--- src/rtl/icb_sdp_bram_ctrl.sv ---
// icb_sdp_bram_ctrl: ICB responder for a simple dual-port BRAM, in-order pipelined responses,
// read-modify-write for byte-masked writes and a 4-entry credit-protected response FIFO.
module icb_sdp_bram_ctrl #(
  parameter int mem_depth = 4096,
  parameter int mem_latency = 2,
  parameter int simulation_delay = 1,
  localparam int AW = $clog2(mem_depth)
) (
  input  logic          clk,
  input  logic          rst_n,
  input  logic [31:0]   cmd_addr,
  input  logic          cmd_read,
  input  logic [31:0]   cmd_wdata,
  input  logic [3:0]    cmd_wmask,
  input  logic          cmd_valid,
  output logic          cmd_ready,
  output logic [31:0]   rsp_rdata,
  output logic          rsp_err,
  output logic          rsp_valid,
  input  logic          rsp_ready,
  output logic          wen_a,
  output logic [AW-1:0] addr_a,
  output logic [31:0]   din_a,
  output logic          ren_b,
  output logic [AW-1:0] addr_b,
  input  logic [31:0]   dout_b
);
  if (mem_latency < 1 || mem_latency > 2 || mem_depth < 16 || (mem_depth & (mem_depth - 1)) != 0 || simulation_delay < 0) begin : g_bad_param
    $error("icb_sdp_bram_ctrl: unsupported parameter set");
  end
  typedef enum logic {IDLE, RMW_WAIT} state_t;
  state_t state;
  logic hs, err, part_w, rmw_last, push, pop, rmw_cnt, addr_unused;
  logic [AW-1:0] idx, rmw_addr;
  logic [31:0] rmw_wdata, merged;
  logic [3:0] rmw_mask;
  logic [mem_latency-1:0] tok_v, tok_rd, tok_err;
  logic [32:0] fifo [4];
  logic [1:0] wp, rp;
  logic [2:0] cnt;
  assign addr_unused = ^cmd_addr[1:0];
  assign idx = cmd_addr[AW+1:2];
  assign err = |cmd_addr[31:AW+2];
  assign part_w = ~cmd_read & ~err & (cmd_wmask != 4'h0) & (cmd_wmask != 4'hF);
  // Tokens in flight reserve FIFO slots so a response never finds the FIFO full.
  assign cmd_ready = (state == IDLE) && ($countones(tok_v) + int'(cnt) < 4);
  assign hs = cmd_valid & cmd_ready;
  assign rmw_last = (state == RMW_WAIT) && (rmw_cnt == 1'(mem_latency - 1));
  assign ren_b = hs & ~err & (cmd_read | part_w);
  assign addr_b = idx;
  assign wen_a = (hs & ~err & ~cmd_read & (cmd_wmask == 4'hF)) | rmw_last;
  assign addr_a = rmw_last ? rmw_addr : idx;
  assign din_a = rmw_last ? merged : cmd_wdata;
  for (genvar i = 0; i < 4; i++) begin : g_merge
    assign merged[8*i+:8] = rmw_mask[i] ? rmw_wdata[8*i+:8] : dout_b[8*i+:8];
  end
  assign push = tok_v[mem_latency-1];
  assign pop = rsp_valid & rsp_ready;
  assign rsp_valid = cnt != 3'd0;
  assign {rsp_err, rsp_rdata} = rsp_valid ? fifo[rp] : 33'd0;
  always_ff @(posedge clk or negedge rst_n) begin
    if (!rst_n) begin
      state <= IDLE;
      rmw_cnt <= 1'b0;
      rmw_addr <= '0;
      rmw_wdata <= '0;
      rmw_mask <= '0;
    end else if (state == IDLE) begin
      if (hs && part_w) begin
        state <= RMW_WAIT;
        rmw_cnt <= 1'b0;
        rmw_addr <= idx;
        rmw_wdata <= cmd_wdata;
        rmw_mask <= cmd_wmask;
      end
    end else begin
      rmw_cnt <= rmw_cnt + 1'b1;
      state <= rmw_last ? IDLE : RMW_WAIT;
    end
  end
  always_ff @(posedge clk or negedge rst_n) begin
    if (!rst_n) begin
      tok_v <= '0;
      tok_rd <= '0;
      tok_err <= '0;
      wp <= '0;
      rp <= '0;
      cnt <= '0;
    end else begin
      tok_v <= (tok_v << 1) | mem_latency'(hs);
      tok_rd <= (tok_rd << 1) | mem_latency'(cmd_read);
      tok_err <= (tok_err << 1) | mem_latency'(err);
      wp <= wp + 2'(push);
      rp <= rp + 2'(pop);
      cnt <= cnt + 3'(push) - 3'(pop);
    end
  end
  always_ff @(posedge clk) begin
    if (push) fifo[wp] <= {tok_err[mem_latency-1], (tok_rd[mem_latency-1] & ~tok_err[mem_latency-1]) ? dout_b : 32'd0};
  end
endmodule

--- config.mk ---
export PLATFORM = ihp-sg13g2
export DESIGN_NAME = icb_sdp_bram_ctrl
export DESIGN_NICKNAME = d
export VERILOG_FILES = /design/src/rtl/icb_sdp_bram_ctrl.sv
export SDC_FILE = /design/constraint.sdc
export NUM_CORES = 1
export LEC_CHECK = 0
export BUFFER_PORTS_ARGS = -buffer_cell sg13g2_buf_2
export CORE_MARGIN = 22
export CORE_UTILIZATION = 60
export DETAILED_ROUTE_END_ITERATION = 7
export GPL_ROUTABILITY_DRIVEN = 0
export HOLD_SLACK_MARGIN = 0.15
export PLACE_DENSITY = 0.86
export SLEW_MARGIN = 20
export SYNTH_ARGS = -nofsm -noshare
export SYNTH_HDL_FRONTEND = slang
export SYNTH_SLANG_ARGS = --single-unit
--- constraint.sdc ---
create_clock -name clk -period 2.97 [get_ports clk]
set_clock_uncertainty 0.2 [all_clocks]
set_input_delay 0 -clock clk [delete_from_list [all_inputs] [get_ports clk]]
set_output_delay 0 -clock clk [all_outputs]
set_load 0.1 [all_outputs]
==> results of run 1 <==
==> synth_stat cells (2+ instances only) <==
cell and instances:
nand4_1 2, xor2_1 2, mux2_2 9, buf_8 4, nor3_1 3, xnor2_1 3, buf_2 3, mux4_1 33
dfrbpq_1 195, nor4_1 3, nand2b_1 3, a21oi_1 36, mux2_1 55, nand2_1 198, buf_1 73, or4_1 2
nand3_1 2, or2_1 3, o21ai_1 165, and2_1 35, inv_1 4, buf_16 2, nor2b_1 35
==> worst paths after layout <==
path | startpoint | to | slack, ns | cells after the start
max | cmd_addr[27] | rmw_wdata[9]$_DFFE_PN0P_ | -0.12 | 13
min | dout_b[10] | fifo[0][10]$_DFFE_PP_ | 0.13 | 4
min reg2reg | rmw_cnt$_DFFE_PN0P_ | rmw_cnt$_DFFE_PN0P_ | 0.13 | 2
min in group asynchronous | rst_n | rmw_wdata[0]$_DFFE_PN0P_ | 0.60 | 4
max in group asynchronous | rst_n | rmw_wdata[22]$_DFFE_PN0P_ | 1.32 | 6
max reg2reg | tok_v[1]$_DFF_PN0_ | rmw_wdata[9]$_DFFE_PN0P_ | 0.40 | 9
==> power by group <==
group          switching, uW  internal, uW
Clock                    979          1610
Combinational           1150           953
Sequential               149          3790
Total                   2280          6350
==> area by class of cell <==
cell class | count | share of cell area (%)
Sequential cell | 195 | 35.8
Timing Repair Buffer | 623 | 29.7
Clock buffer | 49 | 5.64
Tie cell | 132 | 3.59
Clock inverter | 3 | 0.0612
Inverter | 4 | 0.0817
Multi-Input combinational cell | 597 | 25.1
==> worst max-delay path, delay by kind of cell <==
| family | cells | cell delay (ns) |
|---|---|---|
| buffers and inverters | 9 | 2.42 |
| and+or+nand+nor | 3 | 0.49 |
| muxes | 1 | 0.22 |
==> stage by stage <==
stage	instances	hold WS [ns]	util [%]	TNS, ns	setup slack, ns
finish	1603	0.130	95.4	-1.53	-0.122
global route	1603	0.145	95.4	-2.29	-0.165
CTS	1519	-0.314	90.7	0	0.0256
detailed placement	1213	-0.0719	70.4	0	0.902
global placement	1213	-0.0796	70.4	0	0.978
floorplan	1011	-0.168	-	0	0.203
==> cells by family after synthesis <==
| kind of cell | share of synthesized area, % |
|---|---|
| simple gates | 13.8 |
| compound gates | 10.8 |
| flops | 56.1 |
| mux | 14.3 |
| buf+inv | 4.57 |
| xor+xnor | 0.426 |
| other cells | 0.0426 |
==> what timing repair did <==
action	4_1_cts	5_1_grt
setup buffers	0	6
endpoints found under the setup margin	0	26
hold buffers	254	78
endpoints found under the hold margin	269	65
==> layer usage <==
metal | share of wire (%) | wire length, um
Metal2 | 41 | 30300
Metal4 | 19 | 14100
Metal5 | 0.92 | 678
Metal3 | 39 | 28700
==> state kept, by name, summed over array words and instances (netlist names) <==
signal and cells:
fifo 132, rmw_wdata 32, rmw_addr 12, rmw_mask 4, cnt 3, rp 2
tok_err 2, tok_rd 2, tok_v 2, wp 2, rmw_cnt 1, state 1
==> qor.txt, run 1 <==
area share of the largest cell type after synthesis: 56.1%
WL per Instance: 46.0 um
Inserted Diodes: 0
HP Class: input port to flop
number of DRC markers in iteration 0: 1917
status: finished, violations left
top cell type by total area after synthesis: dfrbpq_1
max-fanout violation count: 1
Net count, final: 1707
Initial Util: 61.0%
CP arrival: 3.14 ns
post-CTS sizing: 0
CTS buffer count: 49
ranking of synthesized cells by area: dfrbpq_1, o21ai_1, nand2_1
CP max stage delay: 0.45 ns
routed via count: 11900
Gate Count Post-Synth: 880
detailed placement HPWL: 26.8 mm
Final Cycle Share: 104%
# IOs: 198
area occupied by multi-input gates: 0.00670 mm2
Top Usage Layer GRT: Metal2
Syn. warnings: 1
Metal4 Use GR: 3.02%
most common cell after layout, fill and taps aside: dlygate4sd3_1
worst skew pair latency: 0.38 ns
Max Buffers Root-to-Sink: 3
Residual DRC: 0
clk sink count: 195
routing usage on Metal2: 45.0%
Seq/Total Area, Yosys: 56.1%
Mapped Area: 0.0170 mm2
design area: 0.0267 mm2
DR vias/cell: 7.45
cells along the critical path: dlygate4sd3_1, buf_2, dlygate4sd3_1, nor4_1, dlygate4sd3_1, nand4_1, buf_4, nor4_2, buf_2, buf_2, buf_1, mux2_1, dlygate4sd3_1
port bufs: 195
failing checks: max-fanout violations, negative setup slack
grt Metal3 use: 23.3%
Pre-Repair DR Iteration Count: 5
MaxCap Viol Count: 0
pwr dens: 324 mW/mm2
Final WS setup: -0.122 ns
post-synthesis cell type count: 33
most frequent cells in the layout: dlygate4sd3_1, buf_2, nand2_1, dfrbpq_1, o21ai_1
Layout Area Growth over Synthesis: 56.5%
Placed Instance Area: 0.0197 mm2
Antenna Nets Post-Route: 0
CP endpoint kind: flop
fmax: 0.323 GHz
initial antenna violation count: 0
slowest stage cell, crit path: dlygate4sd3_1
Post-Route WL: 73.7 mm
min Tclk post-route: 3.09 ns
final setup violation count: 19
crit-path max FO: 8
Setup crit start kind: input port
DIE AREA: 0.0452 mm2
Synth Area per Inst: 19.4 um2
max-slew violation count: 0
vias in the first global route: 10400
WS Path Type: input port to flop
total power draw: 8630 uW
Core ar.: 0.0279 mm2
share of cells above drive strength 1: 16.5%
clk slew on worst S/H paths: 0.03 ns
final hold violation count: 0
clock root buffer: buf_8
Total Routing Usage GR: 17.1%
tap cells: 0
Top cell by count, worst path: dlygate4sd3_1
normalized max-slew margin: 83.9%
P_leak: 0.443 uW
Reg area: 0.00955 mm2
FILL cells: 337
chip height: 213 um
CP Data Required Time: 3.02 ns
synthesized flop and latch total: 195
largest net degree at the start of global routing: 17
CTS H-tree lvls: 5
first-pass GRT wire length: 85.5 mm
Rows: 44
dominant synthesized flop cell: dfrbpq_1
slew of the pin with the lowest slew margin: 0.404 ns
Die Width: 213 um
GRT overflow: 0
worst vdd ir: 16.0 mV
CTS tree: built
(Power assumes the default switching activity.)
==> run 2, diff against run 1 <==
--- a/config.mk
+++ b/config.mk
@@ -8,6 +8,7 @@
 export BUFFER_PORTS_ARGS = -buffer_cell sg13g2_buf_2
 export CORE_MARGIN = 22
 export CORE_UTILIZATION = 60
+export CTS_BUF_LIST = sg13g2_buf_8
 export DETAILED_ROUTE_END_ITERATION = 7
 export GPL_ROUTABILITY_DRIVEN = 0
 export HOLD_SLACK_MARGIN = 0.15
==> qor.txt, run 2 (synthesized netlist as in run 1, its figures left out) <==
clk slew on worst S/H paths: 0.03 ns
port bufs: 195
first-pass GRT wire length: 83.0 mm
Final Cycle Share: 99.7%
detailed placement HPWL: 26.8 mm
pre-CTS setup slack: 0.902 ns
CP Data Required Time: 2.97 ns
CP endpoint kind: flop
hold_sp: fifo[0][31]$_DFFE_PP_
Reg-to-Reg End: rmw_wdata[13]$_DFFE_PN0P_
chip height: 213 um
CTS Hold Bufs: 256
most common cell after layout, fill and taps aside: dlygate4sd3_1
post-CTS setup repair buffer count: 0
slew of the pin with the lowest slew margin: 0.470 ns
vias in the first global route: 10200
Pre-Repair DR Iteration Count: 5
final hold violation count: 0
final setup violation count: 0
P_leak: 0.458 uW
Initial Util: 61.0%
Rows: 44
pwr dens: 312 mW/mm2
Inserted Diodes: 0
initial antenna violation count: 0
Max Buffers Root-to-Sink: 3
biggest regs: fifo x132, rmw_wdata x32, rmw_addr x12
tap cells: 0
Final WS setup: 0.00939 ns
failing checks: max-fanout violations
clock root buffer: buf_8
# IOs: 198
RSZ-0062 raised after global routing: no
Fin Setup TNS: 0 ns
max-slew violation count: 0
Residual DRC: 0
FF-to-FF Start: tok_v[1]$_DFF_PN0_
post-CTS sizing: 0
Total Routing Usage GR: 16.5%
MaxCap Viol Count: 0
Net count, final: 1686
WL per Instance: 43.6 um
crit-path max FO: 8
normalized max-slew margin: 81.3%
worst skew pair latency: 0.32 ns
worst vdd ir: 4.74 mV
max reg flops: 132
Reg2Reg Setup Slack: 0.11 ns
hold endpoint: fifo[0][31]$_DFFE_PP_
Antenna Nets Post-Route: 0
Post-Route WL: 69.0 mm
WS Path Type: input port to flop
fmax: 0.338 GHz
total power draw: 8110 uW
min Tclk post-route: 2.96 ns
most frequent cells in the layout: dlygate4sd3_1, buf_2, nand2_1, dfrbpq_1, o21ai_1
share of cells above drive strength 1: 16.6%
routed via count: 11600
Die Width: 213 um
DIE AREA: 0.0452 mm2
Setup crit start kind: input port
status: finished, violations left
HP Class: flop to flop
number of DRC markers in iteration 0: 1473
Largest Register: fifo
R2R depth: 8
Core ar.: 0.0279 mm2
CP arrival: 2.96 ns
CTS buffer count: 49
largest net degree at the start of global routing: 17
hold path depth: 2
CTS H-tree lvls: 5
Layout Area Growth over Synthesis: 52.7%
DR vias/cell: 7.36
GRT overflow: 0
CTS tree: built
clk sink count: 195
max-fanout violation count: 1
run 2: changes by cell type in the layout (fill, tap and decap cells not counted):
cell / change
buf_2: -1
buf_4: -1
buf_1: -4
dlygate4sd3_1: -15
buf_16: -16
buf_8: +16
run 2: per-stage QoR:
step | hold WS, ns | util, % | cells | instance area (um2)
final | 0.148 | 93.1 | 1582 | 26000
after global routing | 0.145 | 93.1 | 1582 | 26000
after CTS | -0.244 | 89.5 | 1521 | 25000
after detailed placement | -0.0719 | 70.4 | 1213 | 19700
after global placement | -0.0796 | 70.4 | 1213 | 19700
after floorplan | -0.168 | - | 1011 | 18000
run 2: worst max-delay path by stage:
stage / endpoint / startpoint / cells past startpoint / slack, ns
floorplan: ren_b / cnt[1]$_DFF_PN0_ / 5 / 0.20
global placement: rmw_wdata[25]$_DFFE_PN0P_ / tok_v[1]$_DFF_PN0_ / 7 / 0.98
detailed placement: rmw_wdata[25]$_DFFE_PN0P_ / tok_v[1]$_DFF_PN0_ / 7 / 0.90
CTS: rmw_wdata[31]$_DFFE_PN0P_ / cmd_addr[30] / 10 / 0.32
global route: rmw_wdata[29]$_DFFE_PN0P_ / cmd_addr[30] / 10 / 0.07
finish: rmw_wdata[13]$_DFFE_PN0P_ / cmd_addr[30] / 10 / 0.009
run 2: metal layers:
metal | up-vias | GRT usage, % | routed length [um]
Metal5 | - | 0 | 248
Metal4 | 39 | 2.57 | 12100
Metal3 | 1358 | 22.1 | 26500
Metal2 | 5764 | 44.0 | 30100
Metal1 | 4484 | - | -
run 2: power by group:
| part | total, uW | switching (uW) | internal (uW) |
|---|---|---|---|
| clock network | 2120 | 903 | 1220 |
| registers | 3920 | 134 | 3790 |
| logic | 2070 | 1120 | 951 |
run 2: critical path, stage by stage:
cell and delay [ns]:
dlygate4sd3_1 0.37, buf_2 0.08, dlygate4sd3_1 0.41, nor3_2 0.12, nand4_1 0.30, nor4_2 0.49
buf_2 0.28, buf_1 0.28, mux2_1 0.24, dlygate4sd3_1 0.40
run 2: area by class of cell:
cell class / instances / area [um2]
tie: 132 / 958
inverter: 4 / 21.8
clock inverter: 3 / 16.3
clock buffer: 49 / 1160
multi-input combinational: 597 / 6700
timing repair buffer: 602 / 7610
sequential: 195 / 9550
fill: 427 / 1930
